`src/rtl/mips_pkg.sv`:
```
// Shared constants for the 8-bit multicycle MIPS core:
// opcodes, funct codes, ALU control codes and controller state encodings.
package mips_pkg;

    localparam logic [5:0] OP_LB    = 6'b100000;
    localparam logic [5:0] OP_SB    = 6'b101000;
    localparam logic [5:0] OP_RTYPE = 6'b000000;
    localparam logic [5:0] OP_BEQ   = 6'b000100;
    localparam logic [5:0] OP_BNE   = 6'b000101;
    localparam logic [5:0] OP_J     = 6'b000010;
    localparam logic [5:0] OP_ADDI  = 6'b001000;

    localparam logic [5:0] F_ADD = 6'b100000;
    localparam logic [5:0] F_SUB = 6'b100010;
    localparam logic [5:0] F_AND = 6'b100100;
    localparam logic [5:0] F_OR  = 6'b100101;
    localparam logic [5:0] F_SLT = 6'b101010;

    localparam logic [2:0] ALU_ADD = 3'b010;
    localparam logic [2:0] ALU_SUB = 3'b110;
    localparam logic [2:0] ALU_AND = 3'b000;
    localparam logic [2:0] ALU_OR  = 3'b001;
    localparam logic [2:0] ALU_SLT = 3'b111;

    // AOP_NONE parks alucont at 000 in states that do not use the ALU
    typedef enum logic [1:0] {
        AOP_ADD   = 2'b00,
        AOP_SUB   = 2'b01,
        AOP_FUNCT = 2'b10,
        AOP_NONE  = 2'b11
    } aluop_t;

    typedef enum logic [4:0] {
        S_FETCH1  = 5'd0,
        S_FETCH2  = 5'd1,
        S_FETCH3  = 5'd2,
        S_FETCH4  = 5'd3,
        S_DECODE  = 5'd4,
        S_MEMADR  = 5'd5,
        S_LBRD    = 5'd6,
        S_LBWR    = 5'd7,
        S_SBWR    = 5'd8,
        S_RTYPEEX = 5'd9,
        S_RTYPEWR = 5'd10,
        S_BEQEX   = 5'd11,
        S_JEX     = 5'd12,
        S_ADDIEX  = 5'd13,
        S_ADDIWR  = 5'd14,
        S_BNEEX   = 5'd15,
        S_HALT    = 5'd16
    } state_t;

endpackage

```
`src/rtl/mips_controller_aludec.sv`:
```
// ALU decoder: maps the FSM's aluop plus the instruction funct field
// onto the 3-bit ALU control code.
module mips_aludec
    import mips_pkg::*;
(
    input  aluop_t      i_aluop,
    input  logic [5:0]  i_funct,
    output logic [2:0]  o_alucont
);

    always_comb begin
        o_alucont = ALU_AND;
        case (i_aluop)
            AOP_ADD: o_alucont = ALU_ADD;
            AOP_SUB: o_alucont = ALU_SUB;
            AOP_FUNCT: begin
                case (i_funct)
                    F_SUB:   o_alucont = ALU_SUB;
                    F_AND:   o_alucont = ALU_AND;
                    F_OR:    o_alucont = ALU_OR;
                    F_SLT:   o_alucont = ALU_SLT;
                    default: o_alucont = ALU_ADD;
                endcase
            end
            default: o_alucont = ALU_AND;
        endcase
    end

endmodule

```
`src/rtl/mips_controller.sv`:
```
// Multicycle Moore control FSM for the 8-bit MIPS core.
// Define MIPS_CTRL_BNE_EN to decode BNE (op 000101) into BNEEX.
module mips_controller
    import mips_pkg::*;
#(
    parameter int STATE_W      = 5,
    parameter bit ILLEGAL_HALT = 1'b0
)
(
    input  logic               clk,
    input  logic               reset,
    input  logic [5:0]         op,
    input  logic [5:0]         funct,
    input  logic               zero,
    output logic               memread,
    output logic               memwrite,
    output logic               pcen,
    output logic               iord,
    output logic [3:0]         irwrite,
    output logic               regdst,
    output logic               memtoreg,
    output logic               regwrite,
    output logic               alusrca,
    output logic [1:0]         alusrcb,
    output logic [2:0]         alucont,
    output logic [1:0]         pcsource,
    output logic [STATE_W-1:0] state,
    output logic               halted
);

    state_t      r_state;
    state_t      w_next;
    aluop_t      w_aluop;
    logic        w_memread, w_memwrite, w_pcen, w_iord;
    logic [3:0]  w_irwrite;
    logic        w_regdst, w_memtoreg, w_regwrite, w_alusrca;
    logic [1:0]  w_alusrcb, w_pcsource;
    logic [2:0]  w_alucont;
    logic        w_halted;

    always_ff @(posedge clk or posedge reset) begin
        if (reset) r_state <= S_FETCH1;
        else       r_state <= w_next;
    end

    always_comb begin
        w_next     = S_FETCH1;
        w_aluop    = AOP_NONE;
        w_memread  = 1'b0;
        w_memwrite = 1'b0;
        w_pcen     = 1'b0;
        w_iord     = 1'b0;
        w_irwrite  = 4'b0000;
        w_regdst   = 1'b0;
        w_memtoreg = 1'b0;
        w_regwrite = 1'b0;
        w_alusrca  = 1'b0;
        w_alusrcb  = 2'b00;
        w_pcsource = 2'b00;
        w_halted   = 1'b0;
        case (r_state)
            S_FETCH1, S_FETCH2, S_FETCH3, S_FETCH4: begin
                w_memread = 1'b1;
                w_pcen    = 1'b1;
                w_alusrcb = 2'b01;
                w_aluop   = AOP_ADD;
                w_irwrite = 4'b0001 << r_state[1:0];
                w_next    = (r_state == S_FETCH4) ? S_DECODE
                                                  : state_t'(r_state + 5'd1);
            end
            S_DECODE: begin
                w_alusrcb = 2'b11;
                w_aluop   = AOP_ADD;
                case (op)
                    OP_LB, OP_SB: w_next = S_MEMADR;
                    OP_RTYPE:     w_next = S_RTYPEEX;
                    OP_BEQ:       w_next = S_BEQEX;
                    OP_J:         w_next = S_JEX;
                    OP_ADDI:      w_next = S_ADDIEX;
`ifdef MIPS_CTRL_BNE_EN
                    OP_BNE:       w_next = S_BNEEX;
`endif
                    default:      w_next = ILLEGAL_HALT ? S_HALT : S_FETCH1;
                endcase
            end
            S_MEMADR: begin
                w_alusrca = 1'b1;
                w_alusrcb = 2'b10;
                w_aluop   = AOP_ADD;
                if (op == OP_LB)      w_next = S_LBRD;
                else if (op == OP_SB) w_next = S_SBWR;
            end
            S_LBRD: begin
                w_memread = 1'b1;
                w_iord    = 1'b1;
                w_next    = S_LBWR;
            end
            S_LBWR: begin
                w_regwrite = 1'b1;
                w_memtoreg = 1'b1;
            end
            S_SBWR: begin
                w_memwrite = 1'b1;
                w_iord     = 1'b1;
            end
            S_RTYPEEX: begin
                w_alusrca = 1'b1;
                w_aluop   = AOP_FUNCT;
                w_next    = S_RTYPEWR;
            end
            S_RTYPEWR: begin
                w_regdst   = 1'b1;
                w_regwrite = 1'b1;
            end
            S_BEQEX: begin
                w_alusrca  = 1'b1;
                w_aluop    = AOP_SUB;
                w_pcsource = 2'b01;
                w_pcen     = zero;
            end
`ifdef MIPS_CTRL_BNE_EN
            S_BNEEX: begin
                w_alusrca  = 1'b1;
                w_aluop    = AOP_SUB;
                w_pcsource = 2'b01;
                w_pcen     = ~zero;
            end
`endif
            S_JEX: begin
                w_pcsource = 2'b10;
                w_pcen     = 1'b1;
            end
            S_ADDIEX: begin
                w_alusrca = 1'b1;
                w_alusrcb = 2'b10;
                w_aluop   = AOP_ADD;
                w_next    = S_ADDIWR;
            end
            S_ADDIWR: w_regwrite = 1'b1;
            S_HALT: begin
                w_halted = 1'b1;
                w_next   = S_HALT;
            end
            default: w_next = S_FETCH1;
        endcase
    end

    mips_aludec u_aludec (
        .i_aluop   (w_aluop),
        .i_funct   (funct),
        .o_alucont (w_alucont)
    );

    // Reset masks everything so nothing leaks out before the first edge
    assign memread  = w_memread  & ~reset;
    assign memwrite = w_memwrite & ~reset;
    assign pcen     = w_pcen     & ~reset;
    assign iord     = w_iord     & ~reset;
    assign irwrite  = reset ? 4'b0000 : w_irwrite;
    assign regdst   = w_regdst   & ~reset;
    assign memtoreg = w_memtoreg & ~reset;
    assign regwrite = w_regwrite & ~reset;
    assign alusrca  = w_alusrca  & ~reset;
    assign alusrcb  = reset ? 2'b00 : w_alusrcb;
    assign alucont  = reset ? 3'b000 : w_alucont;
    assign pcsource = reset ? 2'b00 : w_pcsource;
    assign halted   = w_halted   & ~reset;
    assign state    = STATE_W'(r_state);

endmodule

```
`config.mk`:
```
export PLATFORM = ihp-sg13g2
export DESIGN_NAME = mips_controller
export DESIGN_NICKNAME = d
export VERILOG_FILES = /design/src/rtl/mips_pkg.sv /design/src/rtl/mips_controller_aludec.sv /design/src/rtl/mips_controller.sv
export SDC_FILE = /design/constraint.sdc
export NUM_CORES = 1
export LEC_CHECK = 0
export BUFFER_PORTS_ARGS = -buffer_cell sg13g2_buf_2
export CAP_MARGIN = 10
export CORE_AREA = 20 20 83 86
export DETAILED_ROUTE_END_ITERATION = 16
export DIE_AREA = 0 0 103 106
export HOLD_SLACK_MARGIN = 0.1
export PLACE_DENSITY_LB_ADDON = 0.25
export SLEW_MARGIN = 20
export SYNTH_ARGS = -nofsm -noshare
export SYNTH_HDL_FRONTEND = slang
export SYNTH_SLANG_ARGS = --single-unit
```
`constraint.sdc`:
```
create_clock -name clk -period 0.9 [get_ports clk]
set_input_delay 0.045 -clock clk [delete_from_list [all_inputs] [get_ports clk]]
set_output_delay 0.045 -clock clk [all_outputs]
set_load 0.03 [all_outputs]
```
`ihp-sg13g2_excerpts/config.mk`:
```
# From ihp-sg13g2/config.mk (excerpt)
# A value set with ?= is a default, which the design's own settings replace.
export DONT_USE_CELLS += \
sg13g2_lgcp_1 \
sg13g2_sighold \
sg13g2_slgcp_1 \
sg13g2_dfrbp_2
export IO_PLACER_V ?= Metal2
export IO_PLACER_H ?= Metal3
export MIN_ROUTING_LAYER    ?= Metal2
export MAX_ROUTING_LAYER    ?= Metal5
```
`ihp-sg13g2_excerpts/tech.lef`:
```
# From ihp-sg13g2/lef/sg13g2_tech.lef (excerpt)
LAYER Metal2
  TYPE ROUTING ;
  DIRECTION VERTICAL ;
  PITCH 0.48 ;
  WIDTH 0.20 ;
END Metal2
LAYER Metal3
  TYPE ROUTING ;
  DIRECTION HORIZONTAL ;
  PITCH 0.42 ;
  WIDTH 0.20 ;
END Metal3
LAYER Metal4
  TYPE ROUTING ;
  DIRECTION VERTICAL ;
  PITCH 0.48 ;
  WIDTH 0.20 ;
END Metal4
LAYER Metal5
  TYPE ROUTING ;
  DIRECTION HORIZONTAL ;
  PITCH 0.42 ;
  WIDTH 0.20 ;
END Metal5
# From ihp-sg13g2/lef/sg13g2_stdcell.lef (excerpt)
SITE CoreSite
  CLASS CORE ;
  SIZE 0.48 BY 3.78 ;
END CoreSite
```
`ihp-sg13g2_excerpts/setRC.tcl`:
```
# From ihp-sg13g2/setRC.tcl (excerpt)
# Resistance in kohm and capacitance in pF, per um of wire. Final timing uses extracted values instead.
set_layer_rc -layer Metal2 -resistance 2.53519E-03 -capacitance 1.69121E-04
set_layer_rc -layer Metal3 -resistance 1.54329E-03 -capacitance 1.82832E-04
set_layer_rc -layer Metal4 -resistance 6.31424E-04 -capacitance 1.66454E-04
set_layer_rc -layer Metal5 -resistance 6.84051E-04 -capacitance 8.57431E-05
set_wire_rc -signal -resistance 2.07259E-03 -capacitance 1.73072E-04
set_wire_rc -clock -resistance 2.48603E-03 -capacitance 1.44812E-04
```
`ihp-sg13g2_excerpts/cells.lib`:
```
/* Excerpt of the cell library that the flow read, with its values unchanged. It holds, for a
   selection of cell families, the type with the most instances after synthesis (run 1). Some cells
   of the worst setup path after synthesis (run 1) are included. Delay tables are given for some
   arcs of that path. The other tables are samples, cut to their first index points. Other cells,
   attributes and tables are omitted. */
/* ihp-sg13g2/lib/sg13g2_stdcell_typ_1p20V_25C.lib */
library (sg13g2_stdcell_typ_1p20V_25C) {
  delay_model : table_lookup;
  capacitive_load_unit (1,pf);
  leakage_power_unit : "1pW";
  time_unit : "1ns";
  voltage_unit : "1V";
  input_threshold_pct_fall : 50;
  input_threshold_pct_rise : 50;
  nom_temperature : 25;
  nom_voltage : 1.2;
  output_threshold_pct_fall : 50;
  output_threshold_pct_rise : 50;
  slew_lower_threshold_pct_fall : 20;
  slew_lower_threshold_pct_rise : 20;
  slew_upper_threshold_pct_fall : 80;
  slew_upper_threshold_pct_rise : 80;
  operating_conditions (sg13g2_stdcell_typ_1p20V_25C) {
    process : 1;
    temperature : 25;
    voltage : 1.2;
  }
  power_lut_template (POWER_7x7ds1) {
    variable_1 : input_transition_time;
    variable_2 : total_output_net_capacitance;
  }
  lu_table_template (TIMING_DELAY_7x7ds1) {
    variable_1 : input_net_transition;
    variable_2 : total_output_net_capacitance;
  }
  cell (sg13g2_a21oi_1) {
    area : 9.072;
    cell_leakage_power : 114.477;
    pin (Y) {
      direction : "output";
      function : "!((A1*A2)+B1)";
      internal_power () {
        related_pin : "B1";
        rise_power (POWER_7x7ds1) {
          index_1 ("0.0186, 0.0966");
          index_2 ("0.001, 0.0234");
          values ( \
            "0.00220478, 0.00264468", \
            "0.00214634, 0.00240001" \
          );
        }
      }
    }
    pin (A1) {
      direction : "input";
      capacitance : 0.00301392;
    }
    pin (A2) {
      direction : "input";
      capacitance : 0.00304949;
    }
    pin (B1) {
      direction : "input";
      capacitance : 0.00287829;
    }
  }
  cell (sg13g2_inv_1) {
    area : 5.4432;
    cell_leakage_power : 63.0032;
    pin (Y) {
      direction : "output";
      function : "!(A)";
    }
    pin (A) {
      direction : "input";
      capacitance : 0.00286745;
    }
  }
  cell (sg13g2_nand2_1) {
    area : 7.2576;
    cell_leakage_power : 81.2456;
    pin (Y) {
      direction : "output";
      function : "!(A*B)";
      timing () {
        related_pin : "B";
        timing_sense : negative_unate;
        timing_type : combinational;
        cell_fall (TIMING_DELAY_7x7ds1) {
          index_1 ("0.0186, 0.0966, 0.174, 0.3294, 0.6408, 1.263, 2.5074");
          index_2 ("0.001, 0.0234, 0.039, 0.0648, 0.108, 0.18, 0.3");
          values ( \
            "0.0350609, 0.128175, 0.191859, 0.297118, 0.473446, 0.766725, 1.25585", \
            "0.0596944, 0.16506, 0.229528, 0.335047, 0.5114, 0.805367, 1.2942", \
            "0.0739712, 0.196359, 0.264002, 0.370969, 0.547623, 0.84148, 1.33094", \
            "0.0923331, 0.247586, 0.323694, 0.43819, 0.618674, 0.913244, 1.40263", \
            "0.116725, 0.327295, 0.421046, 0.55329, 0.750662, 1.05624, 1.54838", \
            "0.151386, 0.445147, 0.56843, 0.735453, 0.970356, 1.31214, 1.83084", \
            "0.202186, 0.606791, 0.781096, 1.00635, 1.30755, 1.72415, 2.31785" \
          );
        }
      }
    }
    pin (A) {
      direction : "input";
      capacitance : 0.00288593;
    }
    pin (B) {
      direction : "input";
      capacitance : 0.00297812;
    }
  }
  cell (sg13g2_nor2_1) {
    area : 7.2576;
    cell_leakage_power : 82.9235;
    pin (Y) {
      direction : "output";
      function : "!(A+B)";
      internal_power () {
        related_pin : "B";
        rise_power (POWER_7x7ds1) {
          index_1 ("0.0186, 0.0966");
          index_2 ("0.001, 0.0234, 0.039");
          values ( \
            "0.00214703, 0.00254861, 0.00255102", \
            "0.00206685, 0.00230515, 0.00233929" \
          );
        }
      }
    }
    pin (A) {
      direction : "input";
      capacitance : 0.00304068;
    }
    pin (B) {
      direction : "input";
      capacitance : 0.00291906;
    }
  }
  cell (sg13g2_nor4_1) {
    area : 10.8864;
    pin (Y) {
      direction : "output";
      function : "!(A+B+C+D)";
      timing () {
        related_pin : "C";
        timing_sense : negative_unate;
        timing_type : combinational;
        cell_rise (TIMING_DELAY_7x7ds1) {
          index_1 ("0.0186, 0.0966, 0.174, 0.3294, 0.6408, 1.263, 2.5074");
          index_2 ("0.001, 0.0234, 0.039, 0.0648, 0.108, 0.18, 0.3");
          values ( \
            "0.0976314, 0.364548, 0.54786, 0.850522, 1.35733, 2.20188, 3.60953", \
            "0.121566, 0.390387, 0.574334, 0.877756, 1.38513, 2.22972, 3.63807", \
            "0.138547, 0.414868, 0.598958, 0.902999, 1.41077, 2.25563, 3.66303", \
            "0.163263, 0.464243, 0.65016, 0.954189, 1.46602, 2.3075, 3.71508", \
            "0.196513, 0.553397, 0.750414, 1.06015, 1.56927, 2.41505, 3.82401", \
            "0.248166, 0.692321, 0.918785, 1.25439, 1.78005, 2.62844, 4.03674", \
            "0.331906, 0.897811, 1.17703, 1.5711, 2.1554, 3.04668, 4.46944" \
          );
        }
      }
    }
    pin (A) {
      direction : "input";
      capacitance : 0.00298675;
    }
    pin (B) {
      direction : "input";
      capacitance : 0.003003;
    }
    pin (C) {
      direction : "input";
      capacitance : 0.00297233;
    }
    pin (D) {
      direction : "input";
      capacitance : 0.00283259;
    }
  }
}
```
After elaboration in Yosys (flattened, before gate mapping)
Cells that the tools add are included.
{"block": "word_totals", "register_bits": 5, "input_bits": 15, "output_inout_bits": 25}
{"block": "classes", "add_sub_neg": 1, "eq_ne": 26, "shift": 1, "n_mux": 24, "bitwise_logic": 10, "n_reduce_logical": 12}
{"cell": "$eq 6x6->1 const B", "count": 6}
{"cell": "$eq 5x4->1 const B", "count": 7}
{"cell": "$pmux 5 s7", "count": 1}
{"cell": "$eq 5x3->1 const B", "count": 4}
{"cell": "$pmux 4 s5", "count": 1}
{"cell": "$mux 4", "count": 4}
{"cell": "$pmux 2 s3", "count": 2}
{"cell": "$pmux 3 s4", "count": 1}
{"cell": "$eq 5x2->1 const B", "count": 2}
{"cell": "$reduce_or 5->1", "count": 2}
{"cell": "$and 1x1->1", "count": 9}
{"cell": "$pmux 3 s3", "count": 1}
{"cell": "$mux 1", "count": 8}
{"cell": "$reduce_or 4->1", "count": 2}
{"cell": "$reduce_or 7->1", "count": 1}
{"cell": "$eq 6x2->1 const B", "count": 1}
{"cell": "$eq 6x3->1 const B", "count": 1}
{"cell": "$eq 6x4->1 const B", "count": 1}
{"cell": "$logic_not 6->1", "count": 1}
{"cell": "$reduce_or 2->1", "count": 3}
{"cell": "$add 5x1->5 const B", "count": 1}
{"cell": "$eq 5x1->1 const B", "count": 1}
{"cell": "$eq 5x5->1 const B", "count": 1}
{"cell": "$logic_not 5->1", "count": 1}
{"cell": "other kinds (11)", "count": 12}

Longest topological paths before layout
Gate-level depths: netlist (run 1).
{"block": "logic_depth", "depth_word": 6, "depth_mapped": 5}

Hierarchy
Synthesis (run 1) repeated with hierarchy kept, for this count alone.
{"block": "unflattened", "hier_cells": 115, "hier_area_um2": 1380.7}
{"mod": "mips_controller", "instances": 1, "cells_per_inst": 101, "area_each_um2": 1250.1, "seq_area_each_um2": 244.9}
{"mod": "mips_aludec", "instances": 1, "cells_per_inst": 14, "area_each_um2": 130.6, "seq_area_each_um2": 0.0}

Worst setup path before layout (run 1)
No wires, ideal clock.
{"block": "synth_path", "kind": "register -> output", "start": "register r_state[4] (netlist: state[4])", "end": "output port alusrcb[1]", "t_arrival_ns": 1.069, "setup_slack_ns": -0.214, "path_stages_with_launch": 4, "cell_sequence": "dfrbpq_1 -> inv_1 -> nand2_1 -> nor4_1"}
{"block": "synth_via", "elab_chain_cells": 4, "word_cells_on_any_way": 11}
{"element": "start, declared", "line_no": "mips_controller.sv:31", "source": "state_t r_state;"}
{"element": "start signal, assigned", "line_no": "mips_controller.sv:43", "source": "else r_state <= w_next;"}
{"element": "$eq 5x2->1 (tied with other cells)", "line_no": "mips_controller.sv:61", "source": "case (r_state)"}
{"element": "$reduce_or 4->1 or $reduce_or 2->1 (tied branches)"}
{"element": "$pmux 2 s3 (*)", "line_no": "mips_controller.sv:61"}
{"element": "$mux 2 (*)", "line_no": "mips_controller.sv:164", "source": "assign alusrcb = reset ? 2'b00 : w_alusrcb;"}
{"element": "end, declared", "line_no": "mips_controller.sv:24", "source": "output logic [1:0] alusrcb,"}
Every way passes the cells marked *; elsewhere a longest branch is shown, timed or not.

Final worst setup path (run 1)
{"block": "layout_path", "start": "register r_state[2] (netlist: state[2])", "end": "output port pcen"}
{"block": "layout_via", "elab_chain_cells": 4, "word_cells_on_any_way": 9}
{"element": "$eq 5x2->1 (tied with other cells)", "line_no": "mips_controller.sv:61"}
{"element": "$reduce_or 5->1 (no line)"}
{"element": "$pmux 1 s2 (*)", "line_no": "mips_controller.sv:61"}
{"element": "$and 1x1->1 (*)", "line_no": "mips_controller.sv:157", "source": "assign pcen = w_pcen & ~reset;"}
{"element": "end, declared", "line_no": "mips_controller.sv:17", "source": "output logic pcen,"}
Marked as above.

Cells and area after synthesis (run 1), for the excerpt's cell types
{"cell_type": "nor2_1", "count": 14, "area_um2": 101.6}
{"cell_type": "a21oi_1", "count": 8, "area_um2": 72.6}
{"cell_type": "nand2_1", "count": 8, "area_um2": 58.1}
{"cell_type": "inv_1", "count": 8, "area_um2": 43.5}
{"cell_type": "nor4_1", "count": 2, "area_um2": 21.8}
{"cell_type": "other types (18)", "count": 63, "area_um2": 823.7}
{"cell_type": "total", "count": 103, "area_um2": 1121.3}

Cell delays on the worst setup path before layout (run 1)
No wires, ideal clock.
{"block": "synth_path_start", "kind": "register -> output", "launch_clk_at_ns": 0.0000}
{"cell_type": "dfrbpq_1", "pins": "CLK to Q", "edges": "rise to fall", "input_transition_ns": 0.0000, "load_cap_pF": 0.0467, "arc_delay_ns": 0.2518, "t_out_ns": 0.2518}
{"cell_type": "inv_1", "pins": "A to Y", "edges": "fall to rise", "input_transition_ns": 0.1481, "load_cap_pF": 0.0181, "arc_delay_ns": 0.1255, "t_out_ns": 0.3773}
{"cell_type": "nand2_1", "pins": "B to Y", "edges": "rise to fall", "input_transition_ns": 0.1023, "load_cap_pF": 0.0299, "arc_delay_ns": 0.1943, "t_out_ns": 0.5716}
{"cell_type": "nor4_1", "pins": "C to Y", "edges": "fall to rise", "input_transition_ns": 0.1887, "load_cap_pF": 0.0300, "arc_delay_ns": 0.4975, "t_out_ns": 1.0690}
{"block": "synth_capture", "t_arrival_ns": 1.0690, "required_time_ns": 0.8550, "setup_slack_ns": -0.2140}

==> reports/results.tsv, run 1 <==
stage	metric	value	unit
run_status	status	finished, violations left	
run_status	failing checks	setup timing	
floorplanning	Die Span Y	106	microns
grt	initial antenna violation count	0	
route	drt total wl	4390	microns
setup_path	setup slack, reg-to-reg	-40	ps
clocking	CTS tree	built	
timing	Slew @ Worst Pin	187	ps
finish	post-layout util	60.7	%
power	Leak	117	nW
worst_hold_path	HP Class	in2reg	
finish	Largest register FFs	5	
logic_synthesis	post-synth top area cell	dfrbpq_1	
logic_synthesis	top-count cell post-synth	nor2_1	
timing	worst rel slew slack	92.5	%
power	Reg power frac	21.1	%
timing	number of max-fanout violations in the final report	0	
route	wire length on Metal2	2370	microns
power	Comb pwr share	72.8	%
setup_path	worst stage delay on the critical path	220	ps
job	maxcap violations	0	
placement	routability congestion estimate	0.555	
power	total design power	2.12	mW
power	PD cells	926	nW/um^2
timing	Tcrit/Tclk final	109	%
logic_synthesis	post-synth top area share	21.8	%
floorplanning	die area	10900	sq um
route	Metal3 wire len	1820	microns
logic_synthesis	main area contributors after synthesis	dfrbpq_1 (22%), nor2_1 (9.1%), nor3_1 (8.9%)	
setup_path	reg2reg end	state[0]	
timing	min cycle time layout	979	ps
setup_path	CP Max Fanout	7	
setup_path	Crit-path slowest cell	dfrbpq_2	
logic_synthesis	Syn. warnings	1	
finish	filler cell count	203	
timing	Final TNS setup	-459	ps
logic_synthesis	most common flop cell mapped by yosys	dfrbpq_1	
clocking	H-tree depth	1	
setup_path	required time worst endpoint	850	ps
finish	Syn-to-layout area delta	104	%
setup_path	Worst Setup End Kind	output port	
route	routed len/inst	23.6	microns
finish	Seq. cell area	254	sq um
setup_path	WS Path Type	reg2out	
route	DR pass1 iterations	4	
clocking	CTS max path bufs	2	
setup_path	worst r2r src	state[0]	
logic_synthesis	Syn Inst Count	103	
power	Max rail drop VDD	6390	uV
timing	Highest Clock Rate	1.02	GHz
finish	diode count	0	
timing	Final WS setup	-79.5	ps
clocking	Num CTS Buffers	3	
floorplanning	Row Count	16	
floorplanning	DIE WIDTH	103	microns
setup_path	worst-path cell chain	buf_8, buf_1, nand4_1, a21oi_1, buf_2	
clocking	Clock Latency Late Sink	150	ps
route	DR WL Metal4	203	microns
clocking	Clock transition at path regs	40	ps
clocking	CTS root buffer	buf_2	
timing	Max Slew Vio Count	0	
finish	area of the multi-input gates	925	sq um
grt	GRT Overall Usage	5.32	%
logic_synthesis	Post-Synthesis Net Count	118	
worst_hold_path	min-delay src	op[1]	
grt	first-pass GRT wire length	6350	microns
logic_synthesis	synthesized area per cell	10.9	sq um
clocking	CTS sink count	5	
route	first-iteration detailed-routing DRC count	80	
floorplanning	Core ar.	3770	sq um
power	switching power total	0.861	mW
floorplanning	IO Count	40	
setup_path	Critical Path Start Type	flop	
placement	detailed placer's ending HPWL	3230	microns
route	vias per std cell	5.60	
timing	RSZ-0062 raised after global routing	yes	
placement	Buffers on Ports	39	
power	Clock power frac	6.1	%
timing	final hold vios	0	
logic_synthesis	post-synthesis cell type count	23	
floorplanning	Tap Cells	0	
logic_synthesis	post-synthesis register bit count	5	
finish	share of cells above drive strength 1	50.5	%
logic_synthesis	mapped cell area	1120	sq um
route	Post-route DRC	0	
grt	largest net degree at the start of global routing	9	
grt	GRT overflow	0	
placement	dpl ws	0.500	ps
floorplanning	Initial Util	29.7	%
setup_path	crit path DAT	930	ps
worst_hold_path	Hold Path Depth	4	
finish	final net count	202	
worst_hold_path	Worst Hold End	state[0]	
route	via count	1041	
timing	skew final	3.99	ps
timing	setup violators final	18	
logic_synthesis	Post-synth top cells	nor2_1 (14), nor3_1 (11), a21oi_1 (8), inv_1 (8), nand2_1 (8)	
setup_path	Reg2Reg Depth	6	
grt	vias in the first global route	974	
placement	DP Area	1670	sq um
power	switch share	40.6	%
power	internal power	1.26	mW
route	Final ANT Viol Nets	0	
finish	Final Cell Area	2290	sq um
logic_synthesis	sequential-to-total area share from yosys stat	21.8	%
## cell type report
type | count | area share [%]
Clock buffer | 3 | 1.19
Clock inverter | 1 | 0.238
Inverter | 8 | 2.38
Multi-Input combinational cell | 85 | 40.4
Sequential cell | 5 | 11.1
Timing Repair Buffer | 84 | 44.7
## through the flow
stage / std cells / hold slack (ps)
floorplan: 103 / 126
global placement: 155 / 225
detailed placement: 155 / 233
CTS: 176 / 132
global route: 186 / 121
finish: 186 / 135
## worst max-delay path, delay by kind of cell (launching register included)
kind	cells	cell delay [ps]
compound gates	1	130
simple gates	1	120
buf+inv	3	310
flops	1	220
## worst max path at each step
| stage | from | to | slack [ps] | cells after the start |
|---|---|---|---|---|
| 6_report | state[2] | pcen | -80 | 5 |
| 5_1_grt | state[2] | pcen | -150 | 5 |
| 4_1_cts | state[0] | alucont[0] | -50 | 5 |
| 3_5_place_dp | state[4] | alucont[0] | 0.5 | 5 |
| 3_3_place_gp | state[4] | alucont[0] | 10 | 5 |
| 2_1_floorplan | state[2] | alucont[1] | -30 | 5 |
## routing by layer
layer,track usage [%],share of wire (%),vias up
Metal4,0,4.6,0
Metal3,7.67,41,32
Metal1,-,-,526
Metal5,0,0,-
Metal2,14.7,54,483
## repair_timing
item | 4_1_cts | 5_1_grt
hold buffers | 1 | 0
setup buffers | 16 | 10
pin swaps | 13 | 15
setup endpoints to repair | 20 | 23
resized for setup | 26 | 36
cloned | 0 | 0
hold endpoints to repair | 1 | 0
## placed cells by master (no fill, tap or decap), types with 5 or more instances in the layout
cell / n
nand2_1: 5
a21oi_1: 5
nand4_1: 5
buf_8: 21
inv_1: 5
buf_2: 37
nor2_2: 5
buf_1: 28
nor2_1: 9
nand3_1: 5
nor3_2: 8
dfrbpq_2: 5
o21ai_1: 7
## power groups by stage
stage                     Combinational, mW  Clock [mW]  Sequential [mW]
after detailed placement              0.975           0            0.454
after global placement                0.966           0            0.450
after CTS                              1.23       0.130            0.447
after global routing                   1.65       0.152            0.451
after floorplan                       0.586           0            0.488
final                                  1.54       0.129            0.448
## cells by family (layout without fill, tap and decap cells)
family	after synthesis	after routing	share of synthesized area, %
compound gates	16	16	13.4
flops	5	5	21.8
buf+inv	13	96	7.44
simple gates	67	67	54.7
xor+xnor	2	2	2.59
Note: power is estimated with default switching activity, not from simulation.
==> inputs of run 2 (changes only) <==
Settings changed: REMOVE_ABC_BUFFERS set to 1.
==> run 2 against run 1 <==
The flow still finishes with violations (setup timing). Cell area is 7.8% lower. Sequential share of layout area rose by 0.93 points. Sequential power grew 1%. Final cell count is 5.4% lower. Critical path depth unchanged. Critical endpoint is now alucont[0]. First-iteration DRC count fell by 54%. Via count decreased by 7.9%. Total power is 11% lower. Non-clock buffer count is 10 lower. Core utilization decreased by 4.7 points. Worst hold slack about the same.
==> reports/results.tsv, run 2 (synthesis results as in run 1) <==
stage	metric	value	unit	change
finish	post-layout util	56.0	%	was 60.7%
floorplanning	Initial Util	29.7	%	unchanged
finish	area of the multi-input gates	914	sq um	was 925 sq um
setup_path	delay-heaviest family, CP	simple AND/OR/NAND/NOR gates		was buffers and inverters
run_status	status	finished, violations left		unchanged
timing	skew final	1.74	ps	was 3.99 ps
worst_hold_path	min-delay src	op[2]		was op[1]
setup_path	CP Max Fanout	4		was 7
route	drt total wl	3910	microns	was 4390 microns
setup_path	worst-path cell chain	nor2b_2, and2_2, nand4_1, a21oi_1, buf_2		was buf_8, buf_1, nand4_1, a21oi_1, buf_2
placement	detailed placer's ending HPWL	3020	microns	was 3230 microns
finish	share of cells above drive strength 1	55.1	%	was 50.5%
setup_path	CP bufs+invs	1		was 3
timing	number of max-fanout violations in the final report	0		unchanged
clocking	CTS root buffer	buf_2		unchanged
floorplanning	die area	10900	sq um	unchanged
setup_path	crit path DAT	930	ps	about the same
finish	Largest register FFs	5		unchanged
route	routed len/inst	22.2	microns	was 23.6 microns
power	Leak	121	nW	was 117 nW
placement	Buffers on Ports	39		unchanged
grt	vias in the first global route	937		was 974
clocking	H-tree depth	1		unchanged
power	Max rail drop VDD	8610	uV	was 6390 uV
clocking	CTS tree	built		unchanged
clocking	CTS sink count	5		unchanged
job	maxcap violations	0		unchanged
clocking	CTS max path bufs	2		unchanged
timing	Tcrit/Tclk final	108	%	was 109%
grt	GRT overflow	0		unchanged
timing	final hold vios	0		unchanged
grt	initial antenna violation count	0		unchanged
finish	fin cells	176		was 186
worst_hold_path	HP Class	in2reg		unchanged
setup_path	required time worst endpoint	850	ps	about the same
setup_path	worst r2r src	state[1]		was state[0]
timing	worst rel slew slack	92.1	%	was 92.5%
finish	Seq. cell area	254	sq um	unchanged
route	DR pass1 iterations	4		unchanged
worst_hold_path	Hold Path Depth	3		was 4
setup_path	reg2reg end	state[0]		unchanged
setup_path	worst stage delay on the critical path	210	ps	was 220 ps
timing	min cycle time layout	975	ps	was 979 ps
finish	Syn-to-layout area delta	88.3	%	was 104%
timing	Final WS setup	-75.4	ps	was -79.5 ps
floorplanning	Die Span Y	106	microns	unchanged
placement	dpl cells	155		unchanged
worst_hold_path	Worst Hold End	state[1]		was state[0]
route	vias per std cell	5.45		was 5.60
clocking	Clock transition at path regs	40	ps	about the same
finish	diode count	0		unchanged
floorplanning	Tap Cells	0		unchanged
power	total design power	1.90	mW	was 2.12 mW
clocking	Num CTS Buffers	3		unchanged
route	first-iteration detailed-routing DRC count	37		was 80
grt	largest net degree at the start of global routing	9		unchanged
grt	first-pass GRT wire length	5960	microns	was 6350 microns
setup_path	Critical Path Start Type	flop		unchanged
floorplanning	Row Count	16		unchanged
grt	GRT Overall Usage	4.92	%	was 5.32%
run_status	failing checks	setup timing		unchanged
finish	filler cell count	231		was 203
timing	Slew @ Worst Pin	198	ps	was 187 ps
setup_path	Worst Setup End Kind	output port		unchanged
floorplanning	Core ar.	3770	sq um	unchanged
finish	final net count	192		was 202
route	via count	959		was 1041
clocking	Clock Latency Late Sink	140	ps	was 150 ps
timing	Highest Clock Rate	1.03	GHz	was 1.02 GHz
timing	setup violators final	16		was 18
route	Post-route DRC	0		unchanged
floorplanning	DIE WIDTH	103	microns	unchanged
setup_path	WS Path Type	reg2out		unchanged
power	PD cells	899	nW/um^2	was 926 nW/um^2
setup_path	setup slack, reg-to-reg	-50	ps	was -40 ps
finish	most frequent cells in the layout	buf_2 (45), buf_1 (15), buf_8 (13)		was buf_2 (37), buf_1 (28), buf_8 (21)
setup_path	Crit-path slowest cell	dfrbpq_2		unchanged
placement	routability congestion estimate	0.554		was 0.555
setup_path	Reg2Reg Depth	6		unchanged
route	Final ANT Viol Nets	0		unchanged
finish	most common cell after layout, fill and taps aside	buf_2		unchanged
timing	Max Slew Vio Count	0		unchanged
timing	RSZ-0062 raised after global routing	yes		unchanged
floorplanning	IO Count	40		unchanged
run 2: worst max-delay path by stage:
stage	start	end	slack [ps]	depth (start not counted)
after global placement	state[1]	state[1]	-40	4
after detailed placement	state[1]	state[1]	-30	4
after floorplan	state[4]	alusrcb[1]	-210	3
final	state[0]	alucont[0]	-80	5
after global routing	state[2]	pcsource[1]	-120	4
after CTS	state[1]	alucont[1]	-50	6
run 2: worst register-to-register path, stage by stage, from the launching register on:
cell      delay [ps]
dfrbpq_2         210
or2_2            160
buf_1             80
nor4_2           170
buf_1            120
nand3_1           60
nand2b_1          40
run 2: per-layer routing:
layer / routed length, microns / share of wire (%) / global-route usage, % / vias up
Metal1: - / - / - / 507
Metal3: 1650 / 42 / 7.34 / 22
Metal2: 2180 / 56 / 13.2 / 430
Metal4: 78 / 2.0 / 0 / 0
Metal5: 0 / 0 / 0 / -
run 2: repair_timing:
item                                    CTS  global route
gates resized for setup                  25            50
endpoints found under the setup margin   19            25
hold buffers                              1             0
pin swaps                                 8            13
endpoints found under the hold margin     1             0
setup buffers                            12             6
run 2: stage by stage:
stage	setup TNS (ps)	setup slack (ps)	hold slack, ps	cell area, sq um
2_1_floorplan	-1840	-214	126	1080
3_5_place_dp	-27.4	-27.4	232	1570
6_report	-509	-75.4	134	2110
5_1_grt	-1470	-117	152	2110
3_3_place_gp	-63.7	-38.2	229	1570
4_1_cts	-339	-47.0	133	1790
run 2: final cells by class:
class / instances / area share, %
clock buffer: 3 / 1.29
clock inverter: 1 / 0.258
inverter: 8 / 2.58
multi-input combinational: 85 / 43.3
sequential: 5 / 12.0
timing repair buffer: 74 / 40.5
run 2: power breakdown:
part	internal (mW)	total, mW	switching [mW]
Sequential	0.400	0.454	0.0541
Clock	0.0686	0.121	0.0523
Combinational	0.638	1.32	0.685
Total	1.11	1.90	0.791
